File: src/rtl/video_sync_gen_pkg.sv
// Shared raster timing constants and the per-axis flag bundle.
// Imported by the sync generator, its axis counters and the interface.
package video_timing_pkg;

    localparam int DEF_H_TOTAL      = 455;
    localparam int DEF_H_ACTIVE     = 384;
    localparam int DEF_H_SYNC_START = 400;
    localparam int DEF_H_SYNC_LEN   = 32;
    localparam int DEF_V_TOTAL      = 262;
    localparam int DEF_V_ACTIVE     = 240;
    localparam int DEF_V_SYNC_START = 248;
    localparam int DEF_V_SYNC_LEN   = 4;

    localparam int H_CNT_W = $clog2(DEF_H_TOTAL);
    localparam int V_CNT_W = $clog2(DEF_V_TOTAL);

    typedef struct packed {
        logic last;
        logic sync;
        logic blank;
    } axis_flags_t;

endpackage

File: src/rtl/video_sync_gen_if.sv
// Raster timing bundle published by video_sync_gen.
// master drives the counts and flags, slave consumes them.
interface video_sync_gen_if
    import video_timing_pkg::*;
#(
    parameter int HW = H_CNT_W,
    parameter int VW = V_CNT_W
);

    logic [HW-1:0] o_HCount;
    logic [VW-1:0] o_VCount;
    logic          o_HReset;
    logic          o_VReset;
    logic          o_HSync;
    logic          o_VSync;
    logic          o_HBlank;
    logic          o_VBlank;
    logic          o_Active;
    logic          o_CSync;

    modport master (
        output o_HCount, o_VCount,
        output o_HReset, o_VReset,
        output o_HSync, o_VSync,
        output o_HBlank, o_VBlank,
        output o_Active, o_CSync
    );

    modport slave (
        input o_HCount, o_VCount,
        input o_HReset, o_VReset,
        input o_HSync, o_VSync,
        input o_HBlank, o_VBlank,
        input o_Active, o_CSync
    );

endinterface

File: src/rtl/timing_axis_counter.sv
// One raster axis: wrapping counter plus last/sync/blank flags
// registered from the next count so they align with the count.
module timing_axis_counter
    import video_timing_pkg::*;
#(
    parameter int TOTAL      = DEF_H_TOTAL,
    parameter int ACTIVE     = DEF_H_ACTIVE,
    parameter int SYNC_START = DEF_H_SYNC_START,
    parameter int SYNC_LEN   = DEF_H_SYNC_LEN,
    parameter int W          = $clog2(TOTAL)
) (
    input  logic        i_Clk,
    input  logic        i_Reset,
    input  logic        advance,
    output logic [W-1:0] count,
    output logic        wrap,
    output axis_flags_t flags,
    output axis_flags_t nxt_flags
);

    // One extra bit so SYNC_START+SYNC_LEN == TOTAL stays representable
    localparam logic [W:0] LAST = (W+1)'(TOTAL - 1);
    localparam logic [W:0] ACT  = (W+1)'(ACTIVE);
    localparam logic [W:0] SS   = (W+1)'(SYNC_START);
    localparam logic [W:0] SE   = (W+1)'(SYNC_START + SYNC_LEN);

    localparam axis_flags_t RST_FLAGS = '{
        last:  1'b0,
        sync:  (SYNC_START == 0),
        blank: (ACTIVE == 0)
    };

    if (TOTAL < 2) begin : g_bad_total
        $fatal(1, "timing_axis_counter: TOTAL must be >= 2");
    end
    if (ACTIVE >= TOTAL) begin : g_bad_active
        $fatal(1, "timing_axis_counter: ACTIVE must be < TOTAL");
    end
    if (SYNC_LEN < 1) begin : g_bad_len
        $fatal(1, "timing_axis_counter: SYNC_LEN must be >= 1");
    end
    if (SYNC_START + SYNC_LEN > TOTAL) begin : g_bad_sync
        $fatal(1, "timing_axis_counter: sync window exceeds TOTAL");
    end

    logic [W-1:0] nxt_count;
    logic [W:0]   nxt_ext;

    assign wrap    = advance && ({1'b0, count} == LAST);
    assign nxt_ext = {1'b0, nxt_count};

    always_comb begin
        nxt_count = count;
        if (wrap) begin
            nxt_count = '0;
        end else if (advance) begin
            nxt_count = count + W'(1);
        end
    end

    always_comb begin
        nxt_flags       = '0;
        nxt_flags.last  = (nxt_ext == LAST);
        nxt_flags.sync  = (nxt_ext >= SS) && (nxt_ext < SE);
        nxt_flags.blank = (nxt_ext >= ACT);
    end

    always_ff @(posedge i_Clk) begin
        if (i_Reset) begin
            count <= '0;
            flags <= RST_FLAGS;
        end else begin
            count <= nxt_count;
            flags <= nxt_flags;
        end
    end

endmodule

File: src/rtl/video_sync_gen.sv
// Raster sync generator: line/frame strobes, syncs, blanking, counts.
// Define VIDEO_SYNC_GEN_CSYNC_EN to build the HSync^VSync composite.
module video_sync_gen
    import video_timing_pkg::*;
#(
    parameter int H_TOTAL      = DEF_H_TOTAL,
    parameter int H_ACTIVE     = DEF_H_ACTIVE,
    parameter int H_SYNC_START = DEF_H_SYNC_START,
    parameter int H_SYNC_LEN   = DEF_H_SYNC_LEN,
    parameter int V_TOTAL      = DEF_V_TOTAL,
    parameter int V_ACTIVE     = DEF_V_ACTIVE,
    parameter int V_SYNC_START = DEF_V_SYNC_START,
    parameter int V_SYNC_LEN   = DEF_V_SYNC_LEN
) (
    input logic              i_Clk,
    input logic              i_Reset,
    video_sync_gen_if.master vid
);

    localparam int HW = $clog2(H_TOTAL);
    localparam int VW = $clog2(V_TOTAL);

    logic [HW-1:0] h_count;
    logic [VW-1:0] v_count;
    logic          h_wrap;
    logic          v_wrap;
    axis_flags_t   h_flags;
    axis_flags_t   h_nxt;
    axis_flags_t   v_flags;
    axis_flags_t   v_nxt;
    logic          vreset;
    logic          active;
    logic          csync;
    logic          unused_ok;

    timing_axis_counter #(
        .TOTAL      (H_TOTAL),
        .ACTIVE     (H_ACTIVE),
        .SYNC_START (H_SYNC_START),
        .SYNC_LEN   (H_SYNC_LEN),
        .W          (HW)
    ) u_h (
        .i_Clk     (i_Clk),
        .i_Reset   (i_Reset),
        .advance   (1'b1),
        .count     (h_count),
        .wrap      (h_wrap),
        .flags     (h_flags),
        .nxt_flags (h_nxt)
    );

    timing_axis_counter #(
        .TOTAL      (V_TOTAL),
        .ACTIVE     (V_ACTIVE),
        .SYNC_START (V_SYNC_START),
        .SYNC_LEN   (V_SYNC_LEN),
        .W          (VW)
    ) u_v (
        .i_Clk     (i_Clk),
        .i_Reset   (i_Reset),
        .advance   (h_wrap),
        .count     (v_count),
        .wrap      (v_wrap),
        .flags     (v_flags),
        .nxt_flags (v_nxt)
    );

    // Cross-axis flags are decoded from both next counts
    always_ff @(posedge i_Clk) begin
        if (i_Reset) begin
            vreset <= 1'b0;
            active <= 1'b1;
        end else begin
            vreset <= h_nxt.last & v_nxt.last;
            active <= ~h_nxt.blank & ~v_nxt.blank;
        end
    end

`ifdef VIDEO_SYNC_GEN_CSYNC_EN
    always_ff @(posedge i_Clk) begin
        if (i_Reset) begin
            csync <= 1'b0;
        end else begin
            csync <= h_nxt.sync ^ v_nxt.sync;
        end
    end
`else
    assign csync = 1'b0;
`endif

    assign unused_ok = ^{v_wrap, v_flags.last, h_nxt.sync, v_nxt.sync};

    assign vid.o_HCount = h_count;
    assign vid.o_VCount = v_count;
    assign vid.o_HReset = h_flags.last;
    assign vid.o_VReset = vreset;
    assign vid.o_HSync  = h_flags.sync;
    assign vid.o_VSync  = v_flags.sync;
    assign vid.o_HBlank = h_flags.blank;
    assign vid.o_VBlank = v_flags.blank;
    assign vid.o_Active = active;
    assign vid.o_CSync  = csync;

endmodule
File: src/flat_wrapper.sv
// flat-port wrapper written by rule: the top's interface ports become plain ports
module video_sync_gen_flat import video_timing_pkg::*;
#(
    parameter int H_TOTAL      = DEF_H_TOTAL,
    parameter int H_ACTIVE     = DEF_H_ACTIVE,
    parameter int H_SYNC_START = DEF_H_SYNC_START,
    parameter int H_SYNC_LEN   = DEF_H_SYNC_LEN,
    parameter int V_TOTAL      = DEF_V_TOTAL,
    parameter int V_ACTIVE     = DEF_V_ACTIVE,
    parameter int V_SYNC_START = DEF_V_SYNC_START,
    parameter int V_SYNC_LEN   = DEF_V_SYNC_LEN
)
  (i_Clk, i_Reset, vid_o_HCount, vid_o_VCount, vid_o_HReset, vid_o_VReset, vid_o_HSync, vid_o_VSync, vid_o_HBlank, vid_o_VBlank, vid_o_Active, vid_o_CSync);
  video_sync_gen_if vid_i ();
  input logic i_Clk;
  input logic i_Reset;
  output wire logic [$bits(vid_i.o_HCount)-1:0] vid_o_HCount;
  output wire logic [$bits(vid_i.o_VCount)-1:0] vid_o_VCount;
  output wire logic [$bits(vid_i.o_HReset)-1:0] vid_o_HReset;
  output wire logic [$bits(vid_i.o_VReset)-1:0] vid_o_VReset;
  output wire logic [$bits(vid_i.o_HSync)-1:0] vid_o_HSync;
  output wire logic [$bits(vid_i.o_VSync)-1:0] vid_o_VSync;
  output wire logic [$bits(vid_i.o_HBlank)-1:0] vid_o_HBlank;
  output wire logic [$bits(vid_i.o_VBlank)-1:0] vid_o_VBlank;
  output wire logic [$bits(vid_i.o_Active)-1:0] vid_o_Active;
  output wire logic [$bits(vid_i.o_CSync)-1:0] vid_o_CSync;
  assign vid_o_HCount = vid_i.o_HCount;
  assign vid_o_VCount = vid_i.o_VCount;
  assign vid_o_HReset = vid_i.o_HReset;
  assign vid_o_VReset = vid_i.o_VReset;
  assign vid_o_HSync = vid_i.o_HSync;
  assign vid_o_VSync = vid_i.o_VSync;
  assign vid_o_HBlank = vid_i.o_HBlank;
  assign vid_o_VBlank = vid_i.o_VBlank;
  assign vid_o_Active = vid_i.o_Active;
  assign vid_o_CSync = vid_i.o_CSync;
  video_sync_gen #(.H_TOTAL(H_TOTAL), .H_ACTIVE(H_ACTIVE), .H_SYNC_START(H_SYNC_START), .H_SYNC_LEN(H_SYNC_LEN), .V_TOTAL(V_TOTAL), .V_ACTIVE(V_ACTIVE), .V_SYNC_START(V_SYNC_START), .V_SYNC_LEN(V_SYNC_LEN)) u_core (.i_Clk(i_Clk), .i_Reset(i_Reset), .vid(vid_i));
endmodule
File: config.mk
export PLATFORM = ihp-sg13g2
export DESIGN_NAME = video_sync_gen_flat
export DESIGN_NICKNAME = d
export VERILOG_FILES = /design/src/rtl/video_sync_gen_pkg.sv /design/src/rtl/video_sync_gen_if.sv /design/src/rtl/timing_axis_counter.sv /design/src/rtl/video_sync_gen.sv /design/src/flat_wrapper.sv
export SDC_FILE = /design/constraint.sdc
export NUM_CORES = 1
export LEC_CHECK = 0
export BUFFER_PORTS_ARGS = -buffer_cell sg13g2_buf_2
export CAP_MARGIN = 5
export CORE_UTILIZATION = 40
export CTS_CLUSTER_SIZE = 8
export DETAILED_ROUTE_END_ITERATION = 6
export SLEW_MARGIN = 20
export SYNTH_ARGS = -nofsm -noshare
export SYNTH_HDL_FRONTEND = slang
export SYNTH_HIERARCHICAL = 1
export SYNTH_SLANG_ARGS = --single-unit
export TNS_END_PERCENT = 30
File: constraint.sdc
create_clock -name i_Clk -period 1.7 [get_ports i_Clk]
set_clock_uncertainty 0.1 [all_clocks]
set_input_delay 0.085 -clock i_Clk [delete_from_list [all_inputs] [get_ports i_Clk]]
set_output_delay 0.085 -clock i_Clk [all_outputs]
set_load 0.05 [all_outputs]
==> Yosys cells after proc, flatten, opt, wreduce, memory -nomap -nowiden <==
Index checks and enable logic that the tools add are counted.
{ "word_totals": {"reg_bits": 25, "in_bits": 2, "out_inout_bits": 26, "wordCells": 31} }
{ "classes": {"addsub": 2, "order_cmp": 6, "eq_ne": 4, "mux": 3, "bitwise_logic": 4, "reduce_logical": 3} }
{ "ops": {"columns": ["cell", "count"], "rows": [
  ["9-bit == test (second input constant)", 4],
  ["9-bit two-way mux", 3],
  ["9-bit by 1-bit adder with 9-bit output (second input constant)", 2],
  ["9-bit by 8-bit >= comparator with 1-bit output (second input constant)", 2],
  ["9-bit >= comparator (second input constant)", 2],
  ["9-bit by 8-bit less-than comparator with 1-bit output (second input constant)", 1],
  ["9-bit less-than comparator (second input constant)", 1],
  ["1-bit logical AND", 3],
  ["1-bit AND", 2],
  ["1-bit inverter", 2]
]} }

==> Logic depth before layout (Yosys ltp) <==
Gate-level depths: netlist of the first run.
{ "logic_depth": {"ltp_word": 6, "mapped_depth": 10, "mapped_depth_nobuf": 8} }

==> By module <==
Netlist of the first run, hierarchy kept.
{ "modules_own_cells": {"columns": ["mod", "instances", "cells_per_inst", "area_each_um2", "seq_area_each_um2"], "rows": [
  ["timing_axis_counter at u_core.u_v", 1, 74, 1202.9, 587.9],
  ["timing_axis_counter at u_core.u_h", 1, 72, 1190.2, 587.9],
  ["video_sync_gen", 1, 8, 152.4, 98.0]
]} }

==> Least setup slack after synthesis of the first run <==
No wires, ideal clock.
{ "synth_timing": {"path_type": "reg-to-reg", "start": "reg u_core.u_h.count[1]", "end": "reg u_core.vreset (netlist: u_core/vid.o_VReset)", "setup_time_ps": 118, "t_arrival_ps": 1498, "required_ps": 1482, "setup_slack_ps": -16, "path_stages_with_launch": 9, "path_buffers": 0, "synth_period_minus_slack_ps": 1716, "cell_sequence": "dfrbpq_1 -> nand4_1 -> or4_1 -> inv_1 -> nand3_1 -> nor4_2 -> a22oi_1 -> nor2_1 -> and3_1"} }
{ "synth_rtl": {"columns": ["item", "line", "rtl"], "rows": [
  ["from (decl)", "timing_axis_counter.sv:15", "output logic [W-1:0] count,"],
  ["from (signal assigned)", "timing_axis_counter.sv:73", "count <= nxt_count;"],
  ["to (signal assigned)", "video_sync_gen.sv:74", "vreset <= h_nxt.last & v_nxt.last;"],
  ["to (decl)", "video_sync_gen.sv:31", "logic vreset;"]
]} }

==> results.toml, run 1 <==
[outcome]
outcome = "finished clean"

[pwr]
leakagePower_nw = 188.9
switching_share_pct = 14.84
ir_drop_mv = 4.025
power_frac_comb_pct = 4.1
powerDensity_nw_per_um2 = 362.4
intPower_w = 0.0009209
power_w = 0.001082
switchingPower_w = 0.0001604
pwr-share-clk_pct = 22.3
pwr-share-seq_pct = 73.6

[final_layout]
fin_nets = 214
fillerInstances = 363
diodes = 0
area_growth_syn_to_layout_pct = 21.49
drive_gt1_share_pct = 16.90

[timing]
worst_pin_slew_ns = 0.2575
hold_viol = 0
post-route-period-util_pct = 93.60
max_slew_margin_pct = 89.73
fin_crit_ns = 1.591
setup_viol_count_final = 0
fin_ws_ns = 0.1088
rsz0062_at_grt = "false"
timing.final.max_slew_violations = 0
drv_fanout = 0
timing.fmax_mhz = 628.5
setup_tns_ns = 0

[floorplan]
core_area_um2 = 5879
start_util_pct = 41.79
io_pins = 28
fp-row-count = 20
taps = 0
die_x_um = 113.4
die_y_um = 113.4
dieArea_um2 = 12850

[drt]
wl_metal3_um = 1743
totalWireLength_um = 4221
drt_iter0_markers = 65
routedWlPerCell_um = 19.82
drt-metal2-wl_um = 2440
vias_per_cell = 5.380
drt_pass1_iterations = 4
vias = 1146
dr_wl_metal4_um = 37
drc = 0
final_antenna_net_count = 0

[hold_path]
min_path_type = "register to register"
whs_path_depth = 2

[clock_network]
cts-root-buf = "buf_4"
numCtsBuffers = 5
clock_latency_ns = 0.19
clk_path_buf_depth = 2
cts_max_level = 2
cts_tree = "built"
clock-sinks = 25
post_cts_resized = 0
cts_setup_buffers = 0
path_clk_slew_ns = 0.05

[place]
hpwl_um = 3391
globalplace.congestion = 0.4782
place_ws_ns = 0.1423
portBuffers = 26

[global_routing]
grt_max_degree = 10
grt_pass1_wl_um = 6818
grt_antenna_before_repair = 0
grt_pass1_vias = 1150
overflow = 0
grt_util_all_layers_pct = 4.768

[critical_path]
cp_max_fo = 8
slowest_stage = "dfrbpq_1"
path_cells = "nand4_1 > or4_1 > inv_1 > nand3_1 > nor4_2 > a22oi_1 > nor2_1 > and3_1"
arrival_ns = 1.57
crit_path_max_incr_delay_ns = 0.27
r2r-start = "u_core/u_h/count[6]"
rr_worst_depth = 8
crit_path_end = "u_core/vid.o_VReset"
worstSetupEndpointType = "register"
crit_start = "u_core/u_h/count[6]"
crit_required_ns = 1.68
rrSetupSlack_ns = 0.11
worst_r2r_endpoint = "u_core/vid.o_VReset"
start_kind = "register"
path_class = "register to register"

[synth]
netlist_instances = 150
ys.warnings.count = 6
syn-cell-area_um2 = 2457
synth_area_per_cell_um2 = 16.38

[run]
maxCapViolCount = 0
-- what timing repair did --
item	4_1_cts	5_1_grt
setup endpoints to repair	0	0
endpoints found under the hold margin	4	0
hold buffers	1	0
-- how the worst min path moves through the flow --
| stage | from | slack, ns | endpoint |
|---|---|---|---|
| 3_5_place_dp | i_Reset | 0.15 | u_core/u_h/count[3] |
| 6_report | u_core/u_h/count[8] | 0.26 | u_core/u_h/flags[0] |
| 5_1_grt | u_core/u_v/count[7] | 0.30 | u_core/u_v/count[7] |
| 2_1_floorplan | i_Reset | 0.04 | u_core/u_h/count[3] |
| 3_3_place_gp | i_Reset | 0.15 | u_core/u_h/count[3] |
| 4_1_cts | u_core/u_h/count[8] | 0.26 | u_core/u_h/flags[0] |
-- cell type report --
| type | count | area, um2 | area share, % |
|---|---|---|---|
| Sequential cell | 25 | 1225 | 41.03 |
| Multi-Input combinational cell | 111 | 1119 | 37.51 |
| Timing Repair Buffer | 36 | 317.5 | 10.64 |
| Tie cell | 27 | 196.0 | 6.565 |
| Clock buffer | 5 | 72.58 | 2.432 |
| Inverter | 6 | 38.10 | 1.277 |
| Clock inverter | 3 | 16.33 | 0.5471 |
-- layout by cell type, fill, tap and decap left out, types with 4 or more instances in the layout --
master / n
nand4_1: 5
nand2_1: 11
dfrbpq_1: 25
and2_1: 7
a21oi_1: 4
o21ai_1: 8
tiehi: 26
xnor2_1: 9
buf_4: 5
nor2_1: 22
buf_1: 9
inv_1: 8
nand3_1: 7
xor2_1: 6
nor3_1: 5
nand2b_1: 7
buf_2: 26
-- critical path, delay by kind of cell, from the launching register on --
| family | cells | cell delay [ns] |
|---|---|---|
| DFF | 1 | 0.27 |
| and+or+nand+nor | 6 | 0.91 |
| buffers and inverters | 1 | 0.10 |
| AOI/OAI and AO/OA | 1 | 0.11 |
-- through the flow --
step | cell area [um2] | cells | hold slack (ns) | utilization, %
floorplan | 2624 | 173 | 0.04085 | -
global placement | 2879 | 204 | 0.1473 | 48.98
detailed placement | 2879 | 204 | 0.1545 | 48.98
CTS | 2985 | 213 | 0.2648 | 50.77
global route | 2985 | 213 | 0.2957 | 50.77
finish | 2985 | 213 | 0.2599 | 50.77
-- power by group through the flow --
stage	Combinational, W	Sequential [W]	Clock [W]
finish	0.0000446	0.000795	0.000241
global placement	0.0000414	0.000807	0
detailed placement	0.0000422	0.000807	0
CTS	0.0000437	0.000795	0.000253
floorplan	0.0000234	0.000817	0
global route	0.0000496	0.000794	0.000275
-- registers in the layout, indices dropped and copies added (netlist names) --
| register | cells |
|---|---|
| u_core/vid.o_VReset | 1 |
| u_core/u_h/flags | 3 |
| u_core/u_v/count | 9 |
| u_core/vid.o_Active | 1 |
| u_core/u_h/count | 9 |
| u_core/u_v/flags | 2 |
-- per-layer routing --
layer	part of all wire (%)	track usage, %	up-vias
Metal1	-	-	625
Metal2	58	12.45	507
Metal3	41	7.251	14
Metal4	0.88	0	0
Metal5	0	0	-
No activity file was read; power rests on OpenSTA's default activity.
==> run 2: changes to the inputs <==
--- a/config.mk
+++ b/config.mk
@@ -7,9 +7,11 @@
 export LEC_CHECK = 0
 export BUFFER_PORTS_ARGS = -buffer_cell sg13g2_buf_2
 export CAP_MARGIN = 5
+export CORE_MARGIN = 24
 export CORE_UTILIZATION = 40
 export CTS_CLUSTER_SIZE = 8
 export DETAILED_ROUTE_END_ITERATION = 6
+export PLACE_DENSITY_LB_ADDON = 0.25
 export SLEW_MARGIN = 20
 export SYNTH_ARGS = -nofsm -noshare
 export SYNTH_HDL_FRONTEND = slang
==> run 2 against run 1 <==
Effect of this change: global-route usage shrank 0.79 points; fmax up 4.5%; non-clock buffer count is 3 higher; first-iteration DRC count grew 42%; clock-buffer cell count unchanged; flip-flop and latch count stayed put; sequential power barely moved; worst hold slack got worse by 0.00050 ns; combinational power hardly changed; routed wire length is 4.9% higher; utilization is 0.087 points higher; critical path depth is 1 higher; critical path type unchanged; critical endpoint is now u_core/u_v/flags[0]; largest cell class unchanged.
==> results.toml, run 2 (synthesized netlist as in run 1, its figures left out) <==
[outcome]
outcome = "finished clean"

[timing]
max_slew_margin_pct = 90.85
worst_pin_slew_ns = 0.2295
setup_viol_count_final = 0
fin_crit_ns = 1.523
timing.fmax_mhz = 656.6
hold_viol = 0
drv_fanout = 0
rsz0062_at_grt = "false"
timing.final.max_slew_violations = 0
holdWs_ns = 0.2594
post-route-period-util_pct = 89.58
setup_tns_ns = 0

[drt]
drc = 0
vias_per_cell = 5.343
drt_pass1_iterations = 4
drt_iter0_markers = 92
final_antenna_net_count = 0
totalWireLength_um = 4426
vias = 1154
routedWlPerCell_um = 20.49

[clock_network]
numCtsBuffers = 5
clk_path_buf_depth = 2
clock-sinks = 25
cts-root-buf = "buf_4"
clock_latency_ns = 0.19
path_clk_slew_ns = 0.05
cts_tree = "built"
cts_max_level = 2

[critical_path]
crit_buf_inv = 3
path_class = "register to register"
crit_path_max_incr_delay_ns = 0.27
crit_required_ns = 1.66
cp_max_fo = 5
rrSetupSlack_ns = 0.18
path_cells = "nand2b_1 > or4_1 > inv_2 > nand3_1 > buf_1 > o21ai_1 > buf_1 > nand3_1 > o21ai_1"
slowest_stage = "or4_1"
arrival_ns = 1.49
worstSetupEndpointType = "register"
start_kind = "register"
crit_family = "simple AND/OR/NAND/NOR gates"

[global_routing]
overflow = 0
grt_antenna_before_repair = 0
grt_max_degree = 10
grt_util_all_layers_pct = 3.976
grt_pass1_wl_um = 6998
grt_pass1_vias = 1144

[pwr]
leakagePower_nw = 188.2
power_w = 0.001082
powerDensity_nw_per_um2 = 359.5
ir_drop_mv = 3.770

[final_layout]
reg_top3 = "u_core/u_h/count x9, u_core/u_v/count x9, u_core/u_h/flags x3"
final_cell_mix = "buf_2, tiehi, dfrbpq_1"
area_growth_syn_to_layout_pct = 22.45
diodes = 0
fin_nets = 217
drive_gt1_share_pct = 17.59
instances_no_fill = 216

[floorplan]
fp-row-count = 20
core_area_um2 = 5915
die_x_um = 126.4
io_pins = 28
die_y_um = 126.4
taps = 0
dieArea_um2 = 15970
start_util_pct = 41.53

[place]
hpwl_um = 3528
portBuffers = 26
globalplace.congestion = 0.4907
dp.cells = 206

[run]
maxCapViolCount = 0

[hold_path]
min_path_type = "register to register"
==> run 2: final timing paths <==
check | start | endpoint | depth (start not counted)
max reg2reg | u_core/u_h/count[2] | u_core/u_v/flags[0] | 9
max | u_core/u_h/count[2] | u_core/u_v/flags[0] | 9
min reg2reg | u_core/u_h/count[8] | u_core/u_h/flags[0] | 2
min | u_core/u_h/count[8] | u_core/u_h/flags[0] | 2
==> run 2: area by class of cell <==
cell class	count	area, um2
clock buffer	5	72.58
tie	27	196.0
sequential	25	1225
multi-input combinational	111	1119
clock inverter	3	16.33
inverter	6	39.92
timing repair buffer	39	339.3
fill	368	2907
==> run 2: repair_timing <==
item	4_1_cts	5_1_grt
gates resized for setup	0	2
setup endpoints to repair	0	2
hold buffers	1	0
endpoints found under the hold margin	3	0
setup buffers	0	1
==> run 2: tightest hold or removal path, delay by kind of cell (launching register included) <==
| family | cells | cell delay, ns |
|---|---|---|
| and+or+nand+nor | 1 | 0.05 |
| DFF | 1 | 0.22 |
| AOI/OAI and AO/OA | 1 | 0.05 |
==> run 2: per-layer routing <==
metal | routed length, um | GRT usage [%]
Metal5 | 0 | 0
Metal2 | 2408 | 10.40
Metal3 | 1916 | 6.024
Metal4 | 102 | 0
==> run 2: per-stage QoR <==
step / utilization (%) / instance area (um2) / setup WS, ns
after CTS: 50.71 / 2999 / 0.1312
after global placement: 48.93 / 2894 / 0.2354
final: 50.86 / 3008 / 0.1771
after floorplan: - / 2624 / 0.02550
after detailed placement: 48.93 / 2894 / 0.1534
after global routing: 50.86 / 3008 / 0.02200
==> run 2: power breakdown <==
group / switching [W] / internal [W] / total [W]
logic: 0.0000322 / 0.0000126 / 0.0000448
registers: 0.00000129 / 0.000794 / 0.000796
clock network: 0.000127 / 0.000114 / 0.000241
